Note: the PDK is modified. The flow below ran on ASAP7 with modified .lib files, in which the cells' delays, pin capacitances and power were randomly rescaled. The results are therefore not those of the original ASAP7. The other PDK files (.lef, .gds, wire RC) are unchanged.

File: src/rtl/spi_xfer_ctrl.sv
// SPI-slave transfer sequencer: command frame {address, rw}, then DATA_W-bit data
// frames, driving shift register, address latch, data-memory write and MISO enable.
module spi_xfer_ctrl #(
  parameter int ADDR_W = 7,
  parameter int DATA_W = 8,
  parameter int BURST  = 0
) (
  input  logic              clk,
  input  logic              reset,
  input  logic              cs_pin,
  input  logic              sclk_pos,
  input  logic              sclk_neg,
  input  logic [ADDR_W:0]   cmd,
  output logic              shift_wren,
  output logic              sr_load,
  output logic              addr_wren,
  output logic              dm_wren,
  output logic              miso_en,
  output logic [ADDR_W-1:0] addr,
  output logic              busy
);

  localparam int MAX_BITS = (ADDR_W + 1 > DATA_W) ? ADDR_W + 1 : DATA_W;
  localparam int CW       = $clog2(MAX_BITS + 1);
  localparam logic [CW-1:0] CMD_LAST  = CW'(ADDR_W);
  localparam logic [CW-1:0] DATA_LAST = CW'(DATA_W - 1);

  // Handshake: there is none; sclk_pos/sclk_neg are single-cycle event pulses and
  // cs_pin is a level. Every strobe except shift_wren is a registered-state decode.
  typedef enum logic [2:0] {
    IDLE         = 3'd0,
    CMD          = 3'd1,
    DECODE       = 3'd2,
    READ_LOAD    = 3'd3,
    READ_SHIFT   = 3'd4,
    WRITE_SHIFT  = 3'd5,
    WRITE_COMMIT = 3'd6,
    DONE         = 3'd7
  } state_t;

  state_t            state, state_nxt;
  logic [CW-1:0]     cnt, cnt_nxt;
  logic [ADDR_W-1:0] addr_nxt;

  always_ff @(posedge clk or posedge reset) begin
    if (reset) begin
      state <= IDLE;
      cnt   <= '0;
      addr  <= '0;
    end else begin
      state <= state_nxt;
      cnt   <= cnt_nxt;
      addr  <= addr_nxt;
    end
  end

  always_comb begin
    state_nxt  = state;
    cnt_nxt    = cnt;
    addr_nxt   = addr;
    shift_wren = 1'b0;
    sr_load    = 1'b0;
    addr_wren  = 1'b0;
    dm_wren    = 1'b0;
    miso_en    = 1'b0;
    case (state)
      IDLE: begin
        if (!cs_pin) state_nxt = CMD;
      end
      CMD: begin
        shift_wren = sclk_pos;
        if (sclk_pos) begin
          if (cnt == CMD_LAST) state_nxt = DECODE;
          else                 cnt_nxt   = cnt + 1'b1;
        end
      end
      DECODE: begin
        addr_wren = 1'b1;
        addr_nxt  = cmd[ADDR_W:1];
        state_nxt = cmd[0] ? READ_LOAD : WRITE_SHIFT;
      end
      READ_LOAD: begin
        sr_load   = 1'b1;
        miso_en   = 1'b1;
        state_nxt = READ_SHIFT;
      end
      READ_SHIFT: begin
        miso_en    = 1'b1;
        shift_wren = sclk_neg;
        if (sclk_pos) begin
          if (cnt == DATA_LAST) begin
            // Burst reloads from the next address so the load sees the new addr.
            if (BURST != 0) begin
              addr_nxt  = addr + 1'b1;
              state_nxt = READ_LOAD;
            end else begin
              state_nxt = DONE;
            end
          end else begin
            cnt_nxt = cnt + 1'b1;
          end
        end
      end
      WRITE_SHIFT: begin
        shift_wren = sclk_pos;
        if (sclk_pos) begin
          if (cnt == DATA_LAST) state_nxt = WRITE_COMMIT;
          else                  cnt_nxt   = cnt + 1'b1;
        end
      end
      WRITE_COMMIT: begin
        dm_wren = 1'b1;
        if (BURST != 0) begin
          addr_nxt  = addr + 1'b1;
          state_nxt = WRITE_SHIFT;
        end else begin
          state_nxt = DONE;
        end
      end
      DONE: begin
        state_nxt = state;
      end
      default: state_nxt = IDLE;
    endcase

    // Deselect aborts from any state; the aborting cycle has no side effects.
    if (state != IDLE && cs_pin) begin
      state_nxt  = IDLE;
      addr_nxt   = addr;
      shift_wren = 1'b0;
      sr_load    = 1'b0;
      addr_wren  = 1'b0;
      dm_wren    = 1'b0;
    end

    if (state_nxt != state) cnt_nxt = '0;
  end

  assign busy = (state != IDLE);

endmodule

File: config.mk
export PLATFORM = asap7
export DESIGN_NAME = spi_xfer_ctrl
export DESIGN_NICKNAME = d
export VERILOG_FILES = /design/src/rtl/spi_xfer_ctrl.sv
export SDC_FILE = /design/constraint.sdc
export NUM_CORES = 1
export LEC_CHECK = 0
export BUFFER_PORTS_ARGS = -buffer_cell BUFx4_ASAP7_75t_R
export CAP_MARGIN = 30
export CORE_UTILIZATION = 49
export CORNER = TC
export CTS_BUF_LIST = BUFx8_ASAP7_75t_R
export DETAILED_ROUTE_END_ITERATION = 10
export PLACE_DENSITY_LB_ADDON = 0.2
export SYNTH_ARGS = -nofsm -noshare
export SYNTH_HDL_FRONTEND = slang
export SYNTH_SLANG_ARGS = --single-unit
export TC_NLDM_LIB_FILES = /design/modified/asap7sc7p5t_AO_RVT_TT_nldm_211120.lib /design/modified/asap7sc7p5t_INVBUF_RVT_TT_nldm_220122.lib /design/modified/asap7sc7p5t_OA_RVT_TT_nldm_211120.lib /design/modified/asap7sc7p5t_SIMPLE_RVT_TT_nldm_211120.lib /design/modified/asap7sc7p5t_SEQ_RVT_TT_nldm_220123.lib
export TNS_END_PERCENT = 20
File: constraint.sdc
# times in ps, capacitances in fF
create_clock -name clk -period 310 [get_ports clk]
set_input_delay 62 -clock clk [delete_from_list [all_inputs] [get_ports clk]]
set_output_delay 62 -clock clk [all_outputs]
set_load 1 [all_outputs]
File: asap7_excerpts/config.mk
# From asap7/config.mk (excerpt)
# The design's config.mk overrides what is set with ?=.
export DONT_USE_CELLS          = *x1p*_ASAP7* *xp*_ASAP7*
export DONT_USE_CELLS          += SDF* ICG*
export PLACE_DENSITY ?= 0.60
export MIN_ROUTING_LAYER       ?= M2
export MIN_CLK_ROUTING_LAYER   ?= M4
export MAX_ROUTING_LAYER       ?= M7
File: asap7_excerpts/tech.lef
# From asap7/lef/asap7_tech_1x_201209.lef (excerpt)
LAYER M2
  TYPE ROUTING ;
  DIRECTION HORIZONTAL ;
  WIDTH 0.018 ;
  PITCH 0.045 0.036 ;
END M2
LAYER M3
  TYPE ROUTING ;
  DIRECTION VERTICAL ;
  PITCH 0.036 ;
  WIDTH 0.018 ;
END M3
LAYER M4
  TYPE ROUTING ;
  DIRECTION HORIZONTAL ;
  PITCH 0.048 ;
  WIDTH 0.024 ;
END M4
LAYER M5
  TYPE ROUTING ;
  DIRECTION VERTICAL ;
  PITCH 0.048 ;
  WIDTH 0.024 ;
END M5
LAYER M6
  TYPE ROUTING ;
  DIRECTION HORIZONTAL ;
  PITCH 0.064 ;
  WIDTH 0.032 ;
END M6
LAYER M7
  TYPE ROUTING ;
  DIRECTION VERTICAL ;
  PITCH 0.064 ;
  WIDTH 0.032 ;
  TYPE ROUTING ;
  DIRECTION VERTICAL ;
END M7
# From asap7/lef/asap7sc7p5t_28_R_1x_220121a.lef (excerpt)
SITE asap7sc7p5t
  CLASS CORE ;
  SIZE 0.054 BY 0.270 ;
END asap7sc7p5t
File: asap7_excerpts/setRC.tcl
# From asap7/setRC.tcl (excerpt)
# kohm/um and fF/um, for estimates until the routed wires are extracted.
set_layer_rc -layer M2 -resistance 4.62311E-02 -capacitance 1.84542E-01
set_layer_rc -layer M3 -resistance 3.63251E-02 -capacitance 1.53955E-01
set_layer_rc -layer M4 -resistance 2.03083E-02 -capacitance 1.89434E-01
set_layer_rc -layer M5 -resistance 1.93005E-02 -capacitance 1.71593E-01
set_layer_rc -layer M6 -resistance 1.18619E-02 -capacitance 1.76146E-01
set_layer_rc -layer M7 -resistance 1.25311E-02 -capacitance 1.47030E-01
set_wire_rc -signal -resistance 3.23151E-02 -capacitance 1.73323E-01
set_wire_rc -clock -resistance 5.13971E-02 -capacitance 1.44549E-01
File: asap7_excerpts/modified/cells.lib
/* modified .lib: these are not the original PDK's values */
/* An excerpt, not the whole library; the values are the modified ones that the flow read. Cells:
   for some kinds of gate, the type with the most instances after synthesis of the first run. It
   also covers part of the worst setup path after layout of the first run. Some of that path's arcs
   have their delay table, with only the index points near the path's slews and loads. The other
   tables are samples, cut to their first index points. Units and nominal conditions, the same in
   each file, are given once. Other cells, attributes and tables are omitted. */
/* /design/modified/asap7sc7p5t_AO_RVT_TT_nldm_211120.lib (modified) */
library (asap7sc7p5t_AO_RVT_TT_nldm_211120) {
  delay_model : table_lookup;
  capacitive_load_unit (1,ff);
  leakage_power_unit : "1pW";
  time_unit : "1ps";
  voltage_unit : "1V";
  nom_voltage : 0.7;
  lu_table_template (delay_template_7x7_x1) {
    variable_1 : input_net_transition;
    variable_2 : total_output_net_capacitance;
  }
  cell (AOI211x1_ASAP7_75t_R) {
    area : 0.17496;
    leakage_power () {
      value : 129.411;
    }
    pin (Y) {
      direction : output;
      function : "(!A1 * !B * !C) + (!A2 * !B * !C)";
      timing () {
        related_pin : "A1";
        timing_sense : negative_unate;
        timing_type : combinational;
        cell_rise (delay_template_7x7_x1) {
          index_1 ("5, 10, 20");
          index_2 ("0.72, 1.44");
          values ( \
            "17.2706, 22.7258", \
            "18.9645, 24.4344", \
            "21.782, 27.3182" \
          );
        }
      }
    }
    pin (A1) {
      direction : input;
      capacitance : 1.05133;
      rise_capacitance : 1.0411;
      fall_capacitance : 1.05133;
    }
    pin (A2) {
      direction : input;
      capacitance : 1.15847;
      rise_capacitance : 1.13827;
      fall_capacitance : 1.15847;
    }
    pin (B) {
      direction : input;
      capacitance : 1.12726;
      rise_capacitance : 1.10971;
      fall_capacitance : 1.12726;
    }
    pin (C) {
      direction : input;
      capacitance : 1.23416;
      rise_capacitance : 1.23416;
      fall_capacitance : 1.23329;
    }
  }
}
/* /design/modified/asap7sc7p5t_INVBUF_RVT_TT_nldm_220122.lib (modified) */
library (asap7sc7p5t_INVBUF_RVT_TT_nldm_211120) {
  lu_table_template (delay_template_7x7_x1) {
    variable_1 : input_net_transition;
    variable_2 : total_output_net_capacitance;
  }
  power_lut_template (power_template_7x7_x1) {
    variable_1 : input_transition_time;
    variable_2 : total_output_net_capacitance;
  }
  cell (BUFx2_ASAP7_75t_R) {
    area : 0.0729;
    leakage_power () {
      value : 268.759;
    }
    pin (Y) {
      direction : output;
      function : "A";
    }
    pin (A) {
      direction : input;
      capacitance : 0.673192;
      rise_capacitance : 0.673192;
      fall_capacitance : 0.67313;
    }
  }
  cell (BUFx3_ASAP7_75t_R) {
    area : 0.08748;
    pin (Y) {
      direction : output;
      function : "A";
      timing () {
        related_pin : "A";
        timing_sense : positive_unate;
        timing_type : combinational;
        cell_fall (delay_template_7x7_x1) {
          index_1 ("40, 80");
          index_2 ("1.44, 2.88, 5.76");
          values ( \
            "33.3097, 36.058, 40.6131", \
            "43.4264, 46.383, 51.2039" \
          );
        }
      }
    }
    pin (A) {
      direction : input;
      capacitance : 0.793283;
      rise_capacitance : 0.793283;
      fall_capacitance : 0.793253;
    }
  }
  cell (BUFx4_ASAP7_75t_R) {
    area : 0.10206;
    pin (Y) {
      direction : output;
      function : "A";
      timing () {
        related_pin : "A";
        timing_sense : positive_unate;
        timing_type : combinational;
        cell_rise (delay_template_7x7_x1) {
          index_1 ("10, 20");
          index_2 ("2.88, 5.76, 11.52");
          values ( \
            "29.9824, 34.6939, 42.2851", \
            "34.193, 38.6868, 46.3723" \
          );
        }
      }
    }
    pin (A) {
      direction : input;
      capacitance : 0.678826;
      rise_capacitance : 0.678826;
      fall_capacitance : 0.678628;
    }
  }
  cell (INVx1_ASAP7_75t_R) {
    area : 0.04374;
    leakage_power () {
      value : 89.0163;
    }
    pin (Y) {
      direction : output;
      function : "!A";
      timing () {
        related_pin : "A";
        timing_sense : negative_unate;
        timing_type : combinational;
        cell_rise (delay_template_7x7_x1) {
          index_1 ("5, 10");
          index_2 ("0.72, 1.44");
          values ( \
            "5.94015, 8.46348", \
            "7.48145, 9.98967" \
          );
        }
      }
      internal_power () {
        related_pin : "A";
        rise_power (power_template_7x7_x1) {
          index_1 ("5, 10, 20");
          index_2 ("0.72, 1.44, 2.88");
          values ( \
            "0.23221, 0.238286, 0.24239", \
            "0.222013, 0.227745, 0.2295", \
            "0.218437, 0.22206, 0.229263" \
          );
        }
      }
    }
    pin (A) {
      direction : input;
      capacitance : 0.836903;
      rise_capacitance : 0.836903;
      fall_capacitance : 0.836523;
    }
  }
}
/* /design/modified/asap7sc7p5t_OA_RVT_TT_nldm_211120.lib (modified) */
library (asap7sc7p5t_OA_RVT_TT_nldm_211120) {
  lu_table_template (delay_template_7x7_x1) {
    variable_1 : input_net_transition;
    variable_2 : total_output_net_capacitance;
  }
  power_lut_template (power_template_7x7_x1) {
    variable_1 : input_transition_time;
    variable_2 : total_output_net_capacitance;
  }
  cell (OA21x2_ASAP7_75t_R) {
    area : 0.10206;
    leakage_power () {
      value : 204.495;
    }
    pin (Y) {
      direction : output;
      function : "(A1 * B) + (A2 * B)";
      timing () {
        related_pin : "A1";
        timing_sense : positive_unate;
        timing_type : combinational;
        cell_rise (delay_template_7x7_x1) {
          index_1 ("5, 10, 20");
          index_2 ("1.44, 2.88, 5.76");
          values ( \
            "23.9798, 28.1725, 35.4496", \
            "25.7088, 29.8987, 37.1667", \
            "29.4722, 33.5984, 40.8793" \
          );
        }
      }
      internal_power () {
        related_pin : "B";
        when : "(!A1 * A2)";
        rise_power (power_template_7x7_x1) {
          index_1 ("5, 10");
          index_2 ("1.44, 2.88, 5.76");
          values ( \
            "0.290058, 0.304075, 0.318296", \
            "0.283874, 0.297469, 0.312053" \
          );
        }
      }
    }
    pin (A1) {
      direction : input;
      capacitance : 0.643433;
      rise_capacitance : 0.634688;
      fall_capacitance : 0.643433;
    }
    pin (A2) {
      direction : input;
      capacitance : 0.678474;
      rise_capacitance : 0.677352;
      fall_capacitance : 0.678474;
    }
    pin (B) {
      direction : input;
      capacitance : 0.664279;
      rise_capacitance : 0.664279;
      fall_capacitance : 0.655529;
    }
  }
}
/* /design/modified/asap7sc7p5t_SIMPLE_RVT_TT_nldm_211120.lib (modified) */
library (asap7sc7p5t_SIMPLE_RVT_TT_nldm_211120) {
  lu_table_template (delay_template_7x7_x1) {
    variable_1 : input_net_transition;
    variable_2 : total_output_net_capacitance;
  }
  cell (AND3x1_ASAP7_75t_R) {
    area : 0.08748;
    leakage_power () {
      value : 167.262;
    }
    pin (Y) {
      direction : output;
      function : "(A * B * C)";
      timing () {
        related_pin : "A";
        timing_sense : positive_unate;
        timing_type : combinational;
        cell_rise (delay_template_7x7_x1) {
          index_1 ("5, 10, 20");
          index_2 ("0.72, 1.44, 2.88");
          values ( \
            "20.589, 24.1445, 30.2249", \
            "21.8071, 25.407, 31.4176", \
            "24.5012, 27.9976, 34.0675" \
          );
        }
      }
    }
    pin (A) {
      direction : input;
      capacitance : 0.772579;
      rise_capacitance : 0.771724;
      fall_capacitance : 0.772579;
    }
    pin (B) {
      direction : input;
      capacitance : 0.72445;
      rise_capacitance : 0.72445;
      fall_capacitance : 0.708842;
    }
    pin (C) {
      direction : input;
      capacitance : 0.7235;
      rise_capacitance : 0.7235;
      fall_capacitance : 0.706453;
    }
  }
  cell (MAJx3_ASAP7_75t_R) {
    area : 0.1458;
    leakage_power () {
      value : 319.663;
    }
    pin (Y) {
      direction : output;
      function : "(A * B) + (A * C) + (B * C)";
      timing () {
        related_pin : "A";
        timing_sense : positive_unate;
        timing_type : combinational;
        cell_rise (delay_template_7x7_x1) {
          index_1 ("5, 10");
          index_2 ("1.44, 2.88, 5.76");
          values ( \
            "20.5016, 23.1227, 27.43", \
            "21.7575, 24.3757, 28.6795" \
          );
        }
      }
    }
    pin (A) {
      direction : input;
      capacitance : 0.549257;
      rise_capacitance : 0.549257;
      fall_capacitance : 0.548954;
    }
    pin (B) {
      direction : input;
      capacitance : 1.03851;
      rise_capacitance : 1.02952;
      fall_capacitance : 1.03851;
    }
    pin (C) {
      direction : input;
      capacitance : 0.881849;
      rise_capacitance : 0.881849;
      fall_capacitance : 0.880571;
    }
  }
  cell (NAND2x1_ASAP7_75t_R) {
    area : 0.08748;
    leakage_power () {
      value : 206.192;
    }
    pin (Y) {
      direction : output;
      function : "(!A) + (!B)";
      timing () {
        related_pin : "B";
        timing_sense : negative_unate;
        timing_type : combinational;
        cell_rise (delay_template_7x7_x1) {
          index_1 ("10, 20");
          index_2 ("0.72, 1.44");
          values ( \
            "10.975, 14.2221", \
            "14.3731, 18.1223" \
          );
        }
      }
    }
    pin (A) {
      direction : input;
      capacitance : 1.00008;
      rise_capacitance : 1.00008;
      fall_capacitance : 0.963511;
    }
    pin (B) {
      direction : input;
      capacitance : 1.00023;
      rise_capacitance : 0.998731;
      fall_capacitance : 1.00023;
    }
  }
  cell (NOR2x2_ASAP7_75t_R) {
    area : 0.1458;
    leakage_power () {
      value : 341.382;
    }
    pin (Y) {
      direction : output;
      function : "(!A * !B)";
      timing () {
        related_pin : "A";
        timing_sense : negative_unate;
        timing_type : combinational;
        cell_rise (delay_template_7x7_x1) {
          index_1 ("5, 10");
          index_2 ("1.44, 2.88, 5.76");
          values ( \
            "14.4198, 18.8424, 27.5437", \
            "16.7258, 21.177, 29.9218" \
          );
        }
      }
    }
    pin (A) {
      direction : input;
      capacitance : 2.41349;
      rise_capacitance : 2.3283;
      fall_capacitance : 2.41349;
    }
    pin (B) {
      direction : input;
      capacitance : 2.56354;
      rise_capacitance : 2.56354;
      fall_capacitance : 2.5544;
    }
  }
  cell (OR2x2_ASAP7_75t_R) {
    area : 0.08748;
    leakage_power () {
      value : 228.283;
    }
    pin (Y) {
      direction : output;
      function : "(A) + (B)";
    }
    pin (A) {
      direction : input;
      capacitance : 0.491515;
      rise_capacitance : 0.480594;
      fall_capacitance : 0.491515;
    }
    pin (B) {
      direction : input;
      capacitance : 0.505141;
      rise_capacitance : 0.505141;
      fall_capacitance : 0.503972;
    }
  }
  cell (OR3x1_ASAP7_75t_R) {
    area : 0.08748;
    pin (Y) {
      direction : output;
      function : "(A) + (B) + (C)";
      timing () {
        related_pin : "C";
        timing_sense : positive_unate;
        timing_type : combinational;
        cell_fall (delay_template_7x7_x1) {
          index_1 ("20, 40, 80");
          index_2 ("1.44, 2.88, 5.76");
          values ( \
            "29.8887, 34.9847, 43.8393", \
            "33.0907, 38.222, 47.0516", \
            "37.7646, 43.074, 52.0571" \
          );
        }
      }
    }
    pin (A) {
      direction : input;
      capacitance : 0.573764;
      rise_capacitance : 0.573764;
      fall_capacitance : 0.57173;
    }
    pin (B) {
      direction : input;
      capacitance : 0.53647;
      rise_capacitance : 0.525491;
      fall_capacitance : 0.53647;
    }
    pin (C) {
      direction : input;
      capacitance : 0.536748;
      rise_capacitance : 0.524744;
      fall_capacitance : 0.536748;
    }
  }
  cell (TIEHIx1_ASAP7_75t_R) {
    area : 0.04374;
    leakage_power () {
      value : 1.17496;
    }
    pin (H) {
      direction : output;
      function : "1";
    }
  }
}
/* /design/modified/asap7sc7p5t_SEQ_RVT_TT_nldm_220123.lib (modified) */
library (asap7sc7p5t_SEQ_RVT_TT_nldm_220123) {
  lu_table_template (delay_template_7x7) {
    variable_1 : input_net_transition;
    variable_2 : total_output_net_capacitance;
  }
  power_lut_template (passive_power_template_7x1) {
    variable_1 : input_transition_time;
  }
  cell (DFFASRHQNx1_ASAP7_75t_R) {
    area : 0.37908;
    leakage_power () {
      value : 366.465;
    }
    pin (QN) {
      direction : output;
      function : "IQN";
      timing () {
        related_pin : "CLK";
        timing_sense : non_unate;
        timing_type : rising_edge;
        cell_fall (delay_template_7x7) {
          index_1 ("10, 20");
          index_2 ("2.88, 5.76");
          values ( \
            "101.35, 121.091", \
            "106.29, 126.034" \
          );
        }
      }
    }
    pin (CLK) {
      direction : input;
      capacitance : 0.606398;
      rise_capacitance : 0.606398;
      fall_capacitance : 0.604036;
      internal_power () {
        when : "(!D * !RESETN * !SETN * !QN)";
        rise_power (passive_power_template_7x1) {
          index_1 ("5, 10");
          values ( \
            "0.328427, 0.324853" \
          );
        }
      }
    }
    pin (D) {
      direction : input;
      capacitance : 0.735799;
      rise_capacitance : 0.735799;
      fall_capacitance : 0.731969;
    }
    pin (RESETN) {
      direction : input;
      capacitance : 0.969125;
      rise_capacitance : 0.969125;
      fall_capacitance : 0.965894;
    }
    pin (SETN) {
      direction : input;
      capacitance : 1.41408;
      rise_capacitance : 1.41118;
      fall_capacitance : 1.41408;
    }
    ff (IQN,IQNN) {
      clear : "!SETN";
      clocked_on : "CLK";
      next_state : "!D";
      preset : "!RESETN";
    }
  }
}
# results with the modified .lib
* The excerpt's cells in the synthesized netlist of the first run
Instances and area:
- INVx1 | number 18, area 0.787 sq um
- DFFASRHQNx1 | number 14, area 5.307 sq um
- OA21x2 | number 8, area 0.816 sq um
- OR2x2 | number 8, area 0.700 sq um
- AND3x1 | number 7, area 0.612 sq um
- OR3x1 | number 6, area 0.525 sq um
- NAND2x1 | number 5, area 0.437 sq um
- AOI211x1 | number 3, area 0.525 sq um
- BUFx2 | number 2, area 0.146 sq um
- MAJx3 | number 1, area 0.146 sq um
- NOR2x2 | number 1, area 0.146 sq um
- BUFx3 | number 1, area 0.087 sq um
- TIEHIx1 | number 1, area 0.044 sq um
- types not in the excerpt (14) | number 17, area 2.158 sq um
- all cells | number 92, area 12.437 sq um

* Slew, load and delay along the final worst setup path of the first run
Extracted parasitics: loads include the wires, and delays are computed at the effective capacitance, not at the whole load.
Start of the path: path type register to output, launch clock arrival 52.7 ps
Arcs:
- DFFASRHQNx1 | arc CLK->QN, transitions rise->fall, wire delay to the input 0.0 ps, slew at the input 16.2 ps, fanout 4, load 4.22 fF, cell delay 113.3 ps
- BUFx3 | arc A->Y, transitions fall->fall, wire delay to the input 0.4 ps, slew at the input 71.9 ps, fanout 5, load 4.70 fF, cell delay 47.2 ps
- OR3x1 | arc C->Y, transitions fall->fall, wire delay to the input 0.2 ps, slew at the input 21.2 ps, fanout 2, load 2.22 fF, cell delay 32.8 ps
- NAND2x1 | arc B->Y, transitions fall->rise, wire delay to the input 0.2 ps, slew at the input 19.5 ps, fanout 1, load 0.91 fF, cell delay 15.1 ps
- BUFx4 | arc A->Y, transitions rise->rise, wire delay to the input 0.1 ps, slew at the input 16.6 ps, fanout 1, load 1.20 fF, cell delay 30.1 ps
End of the path: arrival 292.0 ps, data required time 248.0 ps, path slack -44.0 ps

# results with the modified .lib
==> metrics.md, run 1 <==
| Metric | Value |
|---|---|
| Chip Width | `7.04 µm` |
| Failing checks | `setup timing` |
| Clk pin slew, worst setup/hold paths | `17 ps` |
| Final HPWL DP | `183 µm` |
| Average cell area after synthesis | `0.135 µm²` |
| Endpoint required time on the critical path | `248 ps` |
| Wirelength per Cell | `1.31 µm` |
| Capturing element of the worst setup path | `miso_en` |
| Clock sinks | `14` |
| Critical path launch point | `state[0]` |
| Share of the cycle needed by the critical path after routing | `1.14` |
| Post-synth top flop | `DFFASRHQNx1_ASAP7_75t_R` |
| CTS Hold Bufs | `0` |
| Peak supply drop | `roughly 5.7 mV` |
| Number of top-level design ports | `26` |
| Routed vias/inst | `approximately 5.5` |
| TritonCTS Buffers | `3` |
| Effective utilization at floorplan | `0.515` |
| Worst Reg-to-Reg Cells | `6` |
| Finished Layout Cells | `between 150 and 200` |
| Top achievable clock speed | `2820 MHz` |
| Type of the setup path with the least slack | `flop to primary output` |
| Tightest Pin Transition | `approximately 130 ps` |
| PwrDens | `9680 nW/µm²` |
| Post-Route Hold Slack | `30.1 ps` |
| Worst Setup Slack, final | `-44.0 ps` |
| Placeable core region | `24.1 µm²` |
| Clk buf depth | `2` |
| Drt pass-1 iters | `3` |
| H-tree levels | `1` |
| Net total in the final layout | `155` |
| Number of DRC violations after detailed-routing iteration 0 | `20` |
| # diodes | `0` |
| Share of flip-flops with an asynchronous set or reset after synthesis | `1.00` |
| Final critical delay including setup and external delays | `354 ps` |
| Top cell type by total area after synthesis | `DFFASRHQNx1_ASAP7_75t_R` |
| Number of warnings reported in the yosys synthesis log | `1` |
| Seq/Total Area, Yosys | `0.427` |
| Remaining global-route overflow | `0` |
| Lkg Pwr | `25.7 nW` |
| Hold WC Path Type | `input pin to asynchronous set/reset pin` |
| Cell count after placement | `170` |
| Total detailed-routing wirelength | `232 µm` |
| Cells taking the most area after synthesis | `DFFASRHQNx1_ASAP7_75t_R, OA21x2_ASAP7_75t_R, INVx1_ASAP7_75t_R` |
| Sum of internal, switching and leakage power | `approximately 0.18 mW` |
| Cell Area, Synth | `12.4 µm²` |
| Combined global-route utilization of all metal layers | `0.0593` |
| Clock tree from TritonCTS | `done` |
| Minimum setup slack among reg-to-reg paths | `-6 ps` |
| Cell count after synthesis | `92` |
| Port Buf Inserts | `25` |
| Area of the multi-input gates | `5.89 µm²` |
| Count leader, synth | `INVx1_ASAP7_75t_R` |
| Via count of the first global-routing pass | `908` |
| Growth of design area from synthesis to finish | `45.6%` |
| Post-route DRC violation count | `0` |
| CP Launch Type | `flop` |
| Maximum fanout encountered on the critical timing path | `5` |
| Worst-case headroom to the max-slew limit | `0.598` |
| Crit path arrival time | `292 ps` |
| Max Clock Skew | `around 1.6 ps` |
| Critical register-to-register path startpoint | `state[0]` |
| Maximum capacitance violations | `0` |
| Util after Layout | `0.750` |
| Synthesized flop and latch total | `14` |
| Share of the synthesized area in the top cell type | `0.427` |
| Share of cells above drive strength 1 | `0.461` |
| Fill cell count | `131` |
| Sum of negative setup slack | `-203 ps` |
| Final weighted congestion of routability-driven global placement | `0.533` |
| Run status | `complete, but fails checks` |
| Number of routed nets with antenna violations | `0` |
| Final setup fails | `10` |
| Vertical die dimension | `7.04 µm` |
| Via Count | `965` |
| Combined flip-flop and latch cell area | `5.31 µm²` |
| Capture instance of the worst register-to-register path | `cnt[3]` |
| Number of pins exceeding their max-slew limit in the final report | `0` |
| CTS root buffer | `BUFx8_ASAP7_75t_R` |
| Die footprint | `approximately 50 µm²` |
| Unique cell type count in the Yosys netlist | `27` |
| Wire length of the first global-routing pass | `384 µm` |
| Pin count of the biggest net entering global routing | `15` |
| RSZ-0062 raised after global routing | `true` |
| Final count of hold timing violations | `0` |
| Top post-synthesis cells by count | `INVx1_ASAP7_75t_R, DFFASRHQNx1_ASAP7_75t_R, OA21x2_ASAP7_75t_R, OR2x2_ASAP7_75t_R, AND3x1_ASAP7_75t_R` |
| Clock latency on the worst-skew pair | `53 ps` |
| FP Rows | `18` |
| Worst Setup End Kind | `primary output` |
## per-stage QoR
step                worst slack (ps)  area (µm²)
CTS                            -45.3        17.8
floorplan                       9.92        13.0
global placement                18.9        17.0
finish                         -44.0        18.1
global route                   -50.0        18.1
detailed placement              12.9        17.0
## layout make-up
class,count,area share
clock buffers,4,0.0386
tie cells,14,0.0338
inverters,19,0.0467
multi-input cells,54,0.325
flip-flops and latches,14,0.293
repair buffers,36,0.205
well taps,36,0.0580
## critical path: stages (launching register included)
cell                     delay, ps
DFFASRHQNx1_ASAP7_75t_R        113
BUFx3_ASAP7_75t_R               47
OR3x1_ASAP7_75t_R               33
NAND2x1_ASAP7_75t_R             15
BUFx4_ASAP7_75t_R               30
## routing by layer
| metal | up-vias | global-route usage | wire (µm) |
|---|---|---|---|
| M6 | 0 | 0 | 0 |
| M2 | 521 | 0.131 | 91 |
| M4 | 12 | 0.0167 | 20 |
| M7 | - | 0 | 0 |
| M1 | 386 | - | - |
| M3 | 46 | 0.110 | 106 |
| M5 | 0 | 0.0358 | 13 |
## cells by family after synthesis
| family | after synthesis | synth area share |
|---|---|---|
| and+or+nand+nor | 37 | 0.297 |
| buffers and inverters | 23 | 0.0961 |
| AOI/OAI and AO/OA | 16 | 0.165 |
| DFF | 14 | 0.427 |
| adders and majority gates | 1 | 0.0117 |
| other | 1 | 0.00352 |
## worst min path at each step
stage	slack (ps)	endpoint	depth (start not counted)	startpoint
final	30	cnt[0]	2	reset
after global routing	31	cnt[2]	2	reset
after CTS	30	addr[5]	2	reset
after detailed placement	91	addr[5]	2	reset
after global placement	90	addr[5]	2	reset
after floorplan	54	state[2]	1	cs_pin
## layout by cell type (no fill, tap or decap)
master	n
INVx2_ASAP7_75t_R	1
AND2x2_ASAP7_75t_R	2
BUFx4_ASAP7_75t_R	22
AND4x2_ASAP7_75t_R	1
OR4x1_ASAP7_75t_R	1
OR5x2_ASAP7_75t_R	1
OR3x1_ASAP7_75t_R	6
OA21x2_ASAP7_75t_R	8
AND3x1_ASAP7_75t_R	7
MAJx3_ASAP7_75t_R	1
BUFx3_ASAP7_75t_R	9
OR2x2_ASAP7_75t_R	8
AO21x1_ASAP7_75t_R	2
OA31x2_ASAP7_75t_R	1
BUFx6f_ASAP7_75t_R	3
INVx1_ASAP7_75t_R	18
AOI221x1_ASAP7_75t_R	1
NAND2x1_ASAP7_75t_R	5
AOI21x1_ASAP7_75t_R	1
TIEHIx1_ASAP7_75t_R	14
NOR2x1_ASAP7_75t_R	1
AND4x1_ASAP7_75t_R	2
AND5x2_ASAP7_75t_R	1
AOI211x1_ASAP7_75t_R	3
BUFx8_ASAP7_75t_R	4
NAND3x1_ASAP7_75t_R	1
NOR2x2_ASAP7_75t_R	1
DFFASRHQNx1_ASAP7_75t_R	14
BUFx4f_ASAP7_75t_R	2
## flip-flops by register name (all words and copies together), names as in the netlist
register / flops
addr: 7
cnt: 4
state: 3
## power by group
part	total (mW)	internal [mW]	switching, mW
sequential	0.0491	0.0476	0.00156
combinational	0.0320	0.0205	0.0115
clock	0.0942	0.0719	0.0223
## repair_timing
action                                  4_1_cts  5_1_grt
endpoints found under the setup margin        6        6
gates resized for setup                       4        1
setup buffers                                 0        3
pin swaps                                     1        3
No activity file was read; power rests on OpenSTA's default activity.
==> inputs of run 2 (changes only) <==
==> constraint.sdc (replaced) <==
# times in ps, capacitances in fF
create_clock -name clk -period 310 [get_ports clk]
set_input_delay 77.5 -clock clk [delete_from_list [all_inputs] [get_ports clk]]
set_output_delay 77.5 -clock clk [all_outputs]
set_load 1 [all_outputs]
# results with the modified .lib
==> run 2 against run 1 <==
- the flow still finishes with violations (setup timing)
- non-clock buffer count decreased by 1
- combinational power is 3% lower
- critical endpoint is now shift_wren
- utilization decreased by 0.36 points
- largest power group unchanged
- critical path type unchanged
- clock-buffer cell count did not move
- die area did not move
- cell count fell by 0.56%
- first-iteration DRC count fell by 60%
- worst setup slack worse by 10 ps
- clock skew is essentially flat
- maximum frequency down 2.8%
==> metrics.md, run 2 (synthesis gave the netlist of run 1 again) <==
| Metric | Value |
|---|---|
| Run status | `complete, but fails checks` |
| Failing checks | `setup timing` |
| H-tree levels | `1 (unchanged)` |
| Crit path arrival time | `287 ps (-5 ps)` |
| Final weighted congestion of routability-driven global placement | `0.483 (-9.3%)` |
| M3 routed WL | `118 µm (+11%)` |
| Detail Route M4 WL | `21 µm (+5.0%)` |
| Clk pin slew, worst setup/hold paths | `17 ps (about the same)` |
| Top achievable clock speed | `2750 MHz (-2.8%)` |
| Final count of hold timing violations | `0 (unchanged)` |
| Number of routed nets with antenna violations | `0 (unchanged)` |
| Final critical delay including setup and external delays | `364 ps (+10.1 ps)` |
| Fill cell count | `131 (unchanged)` |
| Growth of design area from synthesis to finish | `44.9%` |
| FP Rows | `18 (unchanged)` |
| Wire length of the first global-routing pass | `415 µm (+8.1%)` |
| Clock sinks | `14 (unchanged)` |
| Cell family with the largest share of critical-path delay | `flip-flops` |
| Tightest Pin Transition | `126 ps (-2.42 ps)` |
| Port Buf Inserts | `25 (unchanged)` |
| # diodes | `0 (unchanged)` |
| Max Clock Skew | `1.64 ps (+0.0112 ps)` |
| Critical path buffer and inverter count | `2 (unchanged)` |
| Placeable core region | `24.1 µm² (unchanged)` |
| Max stage delay on crit path | `110 ps (-3 ps)` |
| Routed vias/inst | `5.53 (+1.5%)` |
| Final setup fails | `9 (-1)` |
| Remaining global-route overflow | `0 (unchanged)` |
| Sum of negative setup slack | `-245 ps (-42.0 ps)` |
| Via count of the first global-routing pass | `950 (+4.6%)` |
| Net total in the final layout | `154 (-0.65%)` |
| Maximum fanout encountered on the critical timing path | `4 (-1)` |
| Top Registers | `addr: 7 flops, cnt: 4 flops, state: 3 flops` |
| Critical path's most frequent cell | `AND3x1_ASAP7_75t_R` |
| CP Launch Type | `flop` |
| Most common library cell in the layout ignoring fill and taps | `BUFx4_ASAP7_75t_R` |
| Worst Setup Slack, final | `-54.2 ps (-10.1 ps)` |
| Total detailed-routing wirelength | `247 µm (+6.5%)` |
| Util after Layout | `0.746 (-0.00362)` |
| Total routed wire length on the M2 layer | `95 µm (+4.4%)` |
| Chip Width | `7.04 µm (unchanged)` |
| CP Cell Sequence | `INVx1 > AND3x1 > AO21x1 > AND3x1 > BUFx4f` |
| Pin count of the biggest net entering global routing | `15 (unchanged)` |
| Largest register by flop count | `addr` |
| Sum of internal, switching and leakage power | `0.175 mW (-0.13%)` |
| Effective utilization at floorplan | `0.515 (unchanged)` |
| Highest signal layer in the routed design | `M5` |
| Endpoint required time on the critical path | `233 ps (-15 ps)` |
| Post-route DRC violation count | `0 (unchanged)` |
| Finished Layout Cells | `176 (-0.56%)` |
| Type of the setup path with the least slack | `flop to primary output` |
| Via Count | `974 (+0.93%)` |
| Clock latency on the worst-skew pair | `53 ps (about the same)` |
| Leading cell types in the layout, fill and taps excluded | `BUFx4_ASAP7_75t_R, INVx1_ASAP7_75t_R, DFFASRHQNx1_ASAP7_75t_R, TIEHIx1_ASAP7_75t_R` |
| TritonCTS Buffers | `3 (unchanged)` |
| Wirelength per Cell | `1.40 µm (+7.1%)` |
| Number of top-level design ports | `26 (unchanged)` |
| Lkg Pwr | `25.6 nW (-0.12%)` |
| Cell count after placement | `171 (+0.59%)` |
| Number of DRC violations after detailed-routing iteration 0 | `8 (-60%)` |
| Max reg flops | `7 (unchanged)` |
| Hold WC Path Type | `input pin to asynchronous set/reset pin` |
| Peak supply drop | `4.67 mV (-18%)` |
| Worst-case headroom to the max-slew limit | `0.606 (+0.00755)` |
| PwrDens | `9720 nW/µm² (+0.36%)` |
| Maximum capacitance violations | `0 (unchanged)` |
| Max stage delay cell, worst path | `DFFASRHQNx1_ASAP7_75t_R` |
| Clk buf depth | `2 (unchanged)` |
| CTS root buffer | `BUFx8_ASAP7_75t_R` |
| Worst Setup End Kind | `primary output` |
| Drt pass-1 iters | `2 (-1)` |
| Die footprint | `49.5 µm² (unchanged)` |
| Vertical die dimension | `7.04 µm (unchanged)` |
| Share of the cycle needed by the critical path after routing | `1.17 (+0.0326)` |
| Combined global-route utilization of all metal layers | `0.0659 (+0.00660)` |
| Number of pins exceeding their max-slew limit in the final report | `0 (unchanged)` |
| Final HPWL DP | `192 µm (+4.8%)` |
| Clock tree from TritonCTS | `done` |
| RSZ-0062 raised after global routing | `true` |
| Share of cells above drive strength 1 | `0.457 (-0.00385)` |
==> run 2: changes by cell type in the layout (fill, tap and decap cells not counted), sizes merged <==
cell / delta
BUF: -1
==> run 2: per-stage QoR <==
stage | instance area, µm² | hold WS [ps] | worst slack (ps)
4_1_cts | 18.0 | 45.8 | -53.8
3_3_place_gp | 17.1 | 96.8 | 7.81
5_1_grt | 18.0 | 46.4 | -63.4
6_report | 18.0 | 45.1 | -54.2
3_5_place_dp | 17.1 | 96.9 | 2.76
2_1_floorplan | 13.0 | 69.7 | 2.92
==> run 2: per-layer routing <==
metal | global-route usage | vias to the layer above
M1 | - | 384
M2 | 0.146 | 513
M3 | 0.125 | 62
M4 | 0.0175 | 15
M5 | 0.0367 | 0
M6 | 0 | 0
M7 | 0 | -
==> run 2: power breakdown <==
part | switching (mW) | leakage, nW | internal, mW
clock network | 0.0229 | 1.88 | 0.0719
logic | 0.0114 | 20.9 | 0.0197
registers | 0.00162 | 2.84 | 0.0475
==> run 2: final timing paths <==
kind / start / to / slack [ps] / cells after the start
max in group asynchronous: reset / state[2] / 235 / 2
max reg2reg: state[0] / cnt[2] / -4 / 6
min: reset / cnt[2] / 45 / 2
min reg2reg: addr[5] / addr[5] / 97 / 2
max: state[2] / shift_wren / -54 / 5
min in group clk: cs_pin / state[2] / 49 / 2
==> run 2: final cells by class <==
cell class | instances | area [µm²] | area share
flip-flops and latches | 14 | 5.31 | 0.294
well taps | 36 | 1.05 | 0.0583
clock buffers | 4 | 0.700 | 0.0388
inverters | 19 | 0.846 | 0.0469
repair buffers | 35 | 3.62 | 0.201
tie cells | 14 | 0.612 | 0.0340
multi-input cells | 54 | 5.89 | 0.327
==> run 2: what timing repair did <==
action	in CTS	in global routing
hold buffers	0	0
setup buffers	1	0
resized for setup	5	1
setup endpoints to repair	6	10
pin swaps	5	1
==> inputs of run 3 (changes only) <==
--- a/config.mk
+++ b/config.mk
@@ -7,7 +7,7 @@
 export LEC_CHECK = 0
 export BUFFER_PORTS_ARGS = -buffer_cell BUFx4_ASAP7_75t_R
 export CAP_MARGIN = 30
-export CORE_UTILIZATION = 49
+export CORE_UTILIZATION = 58
 export CORNER = TC
 export CTS_BUF_LIST = BUFx8_ASAP7_75t_R
 export DETAILED_ROUTE_END_ITERATION = 10
==> constraint.sdc (replaced) <==
# times in ps, capacitances in fF
create_clock -name clk -period 425 [get_ports clk]
set_input_delay 106.25 -clock clk [delete_from_list [all_inputs] [get_ports clk]]
set_output_delay 106.25 -clock clk [all_outputs]
set_load 1 [all_outputs]
# results with the modified .lib
==> run 3 against run 2 <==
- the run now ends clean
- combinational power is 31% lower
- critical path depth shrank 1
- clock-buffer cell count stayed put
- utilization is 12 points higher
- cell count fell by 5.1%
- routed wire length increased by 2.8%
- power is 28% lower
- sequential share of layout area grew 1.3 points
- clock skew rose by 0.37 ps
- global-route usage increased by 1.0 points
- worst setup slack improved by 65 ps
- cell area shrank 4.1%
- critical endpoint is now addr_wren
- largest power group unchanged
==> metrics.md, run 3 (synthesis gave the netlist of run 1 again) <==
| Metric | Value |
|---|---|
| Capturing element of the worst setup path | `addr_wren` |
| Peak supply drop | `4.88 mV (+4.6%)` |
| Max reg flops | `7 (unchanged)` |
| Maximum capacitance violations | `0 (unchanged)` |
| Worst-case headroom to the max-slew limit | `0.611 (+0.00508)` |
| Maximum fanout encountered on the critical timing path | `8 (+4)` |
| Pin count of the biggest net entering global routing | `15 (unchanged)` |
| Die footprint | `44.0 µm² (-11%)` |
| Total routed wire length on the M2 layer | `92 µm (-3.2%)` |
| Clk pin slew, worst setup/hold paths | `16 ps (about the same)` |
| Drt pass-1 iters | `2 (unchanged)` |
| Minimum setup slack among reg-to-reg paths | `106 ps (+109 ps)` |
| Share of cells above drive strength 1 | `0.437 (-0.0201)` |
| FP Rows | `16 (-2)` |
| Clock sinks | `14 (unchanged)` |
| Type of the setup path with the least slack | `flop to primary output` |
| Capture instance of the worst register-to-register path | `cnt[3]` |
| Share of the cycle needed by the critical path after routing | `0.974` |
| Effective utilization at floorplan | `0.627 (+0.112)` |
| Chip Width | `6.63 µm (-5.8%)` |
| PwrDens | `7320 nW/µm² (-25%)` |
| Clk buf depth | `2 (unchanged)` |
| Most common library cell in the layout ignoring fill and taps | `BUFx4_ASAP7_75t_R` |
| Port Buf Inserts | `25 (unchanged)` |
| Clock latency on the worst-skew pair | `53 ps (about the same)` |
| Worst Setup End Kind | `primary output` |
| Total detailed-routing wirelength | `254 µm (+2.8%)` |
| Hold WC Path Type | `input pin to asynchronous set/reset pin` |
| Critical register-to-register path startpoint | `cnt[0]` |
| Crit path arrival time | `308 ps (+21 ps)` |
| Endpoint required time on the critical path | `319 ps (+86 ps)` |
| RSZ-0062 raised after global routing | `false` |
| Via Count | `974 (unchanged)` |
| Finished Layout Cells | `167 (-5.1%)` |
| Placeable core region | `19.8 µm² (-18%)` |
| Number of pins exceeding their max-slew limit in the final report | `0 (unchanged)` |
| Final setup fails | `0 (-9)` |
| Post-route DRC violation count | `0 (unchanged)` |
| Number of DRC violations after detailed-routing iteration 0 | `28 (+20)` |
| Max stage delay on crit path | `111 ps (about the same)` |
| Wire length of the first global-routing pass | `417 µm (+0.48%)` |
| Number of top-level design ports | `26 (unchanged)` |
| Clock tree from TritonCTS | `done` |
| Wirelength per Cell | `1.52 µm (+8.4%)` |
| Vertical die dimension | `6.63 µm (-5.8%)` |
| Final critical delay including setup and external delays | `414 ps` |
| Leading cell types in the layout, fill and taps excluded | `BUFx4_ASAP7_75t_R, INVx1_ASAP7_75t_R, DFFASRHQNx1_ASAP7_75t_R, TIEHIx1_ASAP7_75t_R` |
| Routed vias/inst | `5.83 (+5.4%)` |
| H-tree levels | `1 (unchanged)` |
| Final count of hold timing violations | `0 (unchanged)` |
| Cell count after placement | `160 (-6.4%)` |
| CP Cell Sequence | `NAND2x1 > OR3x1 > INVx2 > BUFx4` |
| Max stage delay cell, worst path | `DFFASRHQNx1_ASAP7_75t_R` |
| Cells resized by post-CTS repair | `0 (-5)` |
| Final HPWL DP | `182 µm (-5.3%)` |
| Max Clock Skew | `2.01 ps (+0.368 ps)` |
| Final weighted congestion of routability-driven global placement | `0.506 (+4.8%)` |
| TritonCTS Buffers | `3 (unchanged)` |
| Via count of the first global-routing pass | `985 (+3.7%)` |
| Remaining global-route overflow | `0 (unchanged)` |
| # diodes | `0 (unchanged)` |
| Sum of negative setup slack | `0 ps (+245 ps)` |
| Top Registers | `addr: 7 flops, cnt: 4 flops, state: 3 flops` |
| CP Launch Type | `flop` |
| Number of routed nets with antenna violations | `0 (unchanged)` |
| Critical path launch point | `state[2]` |
| Detail Route M4 WL | `21 µm (unchanged)` |
| Worst Reg-to-Reg Cells | `4 (-2)` |
| Lkg Pwr | `22.9 nW (-11%)` |
| CTS Hold Bufs | `0 (unchanged)` |
| Top achievable clock speed | `between 2000 and 2500 MHz` |
| Growth of design area from synthesis to finish | `38.9%` |
| Net total in the final layout | `149 (-3.2%)` |
| M3 routed WL | `128 µm (+8.5%)` |
| Run status | `completed` |
| Tightest Pin Transition | `125 ps (-1.63 ps)` |
| Largest register by flop count | `addr` |
| CTS root buffer | `BUFx8_ASAP7_75t_R` |
| Combined global-route utilization of all metal layers | `0.0759 (+0.0100)` |
-- run 3: cell count changes in the layout (fill, tap and decap cells not counted), sizes merged --
cell / delta
BUF: -5
-- run 3: per-layer routing --
| layer | GRT usage | share of wire | vias up |
|---|---|---|---|
| M1 | - | - | 374 |
| M2 | 0.152 | 0.36 | 520 |
| M3 | 0.158 | 0.50 | 63 |
| M4 | 0.0294 | 0.083 | 17 |
| M5 | 0.0331 | 0.047 | 0 |
| M6 | 0 | 0 | 0 |
| M7 | 0 | 0 | - |
-- run 3: how the worst min path moves through the flow --
stage          startpoint      end
4_1_cts             reset   cnt[0]
2_1_floorplan     addr[0]  addr[0]
5_1_grt             reset   cnt[3]
3_5_place_dp      addr[4]  addr[4]
3_3_place_gp      addr[2]  addr[2]
6_report            reset   cnt[3]
-- run 3: report_power, final --
group          switching [mW]  internal [mW]
Combinational         0.00805         0.0135
Clock                  0.0164         0.0524
Sequential            0.00137         0.0347
Total                  0.0258          0.101
-- run 3: final cells by class --
class,count,area (µm²)
flip-flops and latches,14,5.31
multi-input cells,54,5.89
well taps,32,0.933
clock buffers,4,0.700
repair buffers,30,2.99
inverters,19,0.846
fillers,79,2.55
tie cells,14,0.612
-- run 3: repair_timing --
item,4_1_cts,5_1_grt
endpoints found under the setup margin,2,1
pin swaps,0,1
setup buffers,1,2
hold endpoints to repair,0,0
-- run 3: worst max-delay path, delay by kind of cell, from the launching register on --
kind                   cells  cell delay, ps
buffers and inverters      2              62
flip-flops                 1             111
AND/OR/NAND/NOR            2              79
-- run 3: through the flow --
step                power, mW  hold slack (ps)  worst slack [ps]   util  area (µm²)
floorplan              0.0477             98.5              81.1      -        13.0
global placement       0.0577             97.3              47.9  0.823        16.3
detailed placement     0.0578             97.1              43.8  0.823        16.3
CTS                     0.126             75.0              2.84  0.863        17.1
global route            0.129             77.0              1.98  0.871        17.3
finish                  0.126             74.3              11.0  0.871        17.3
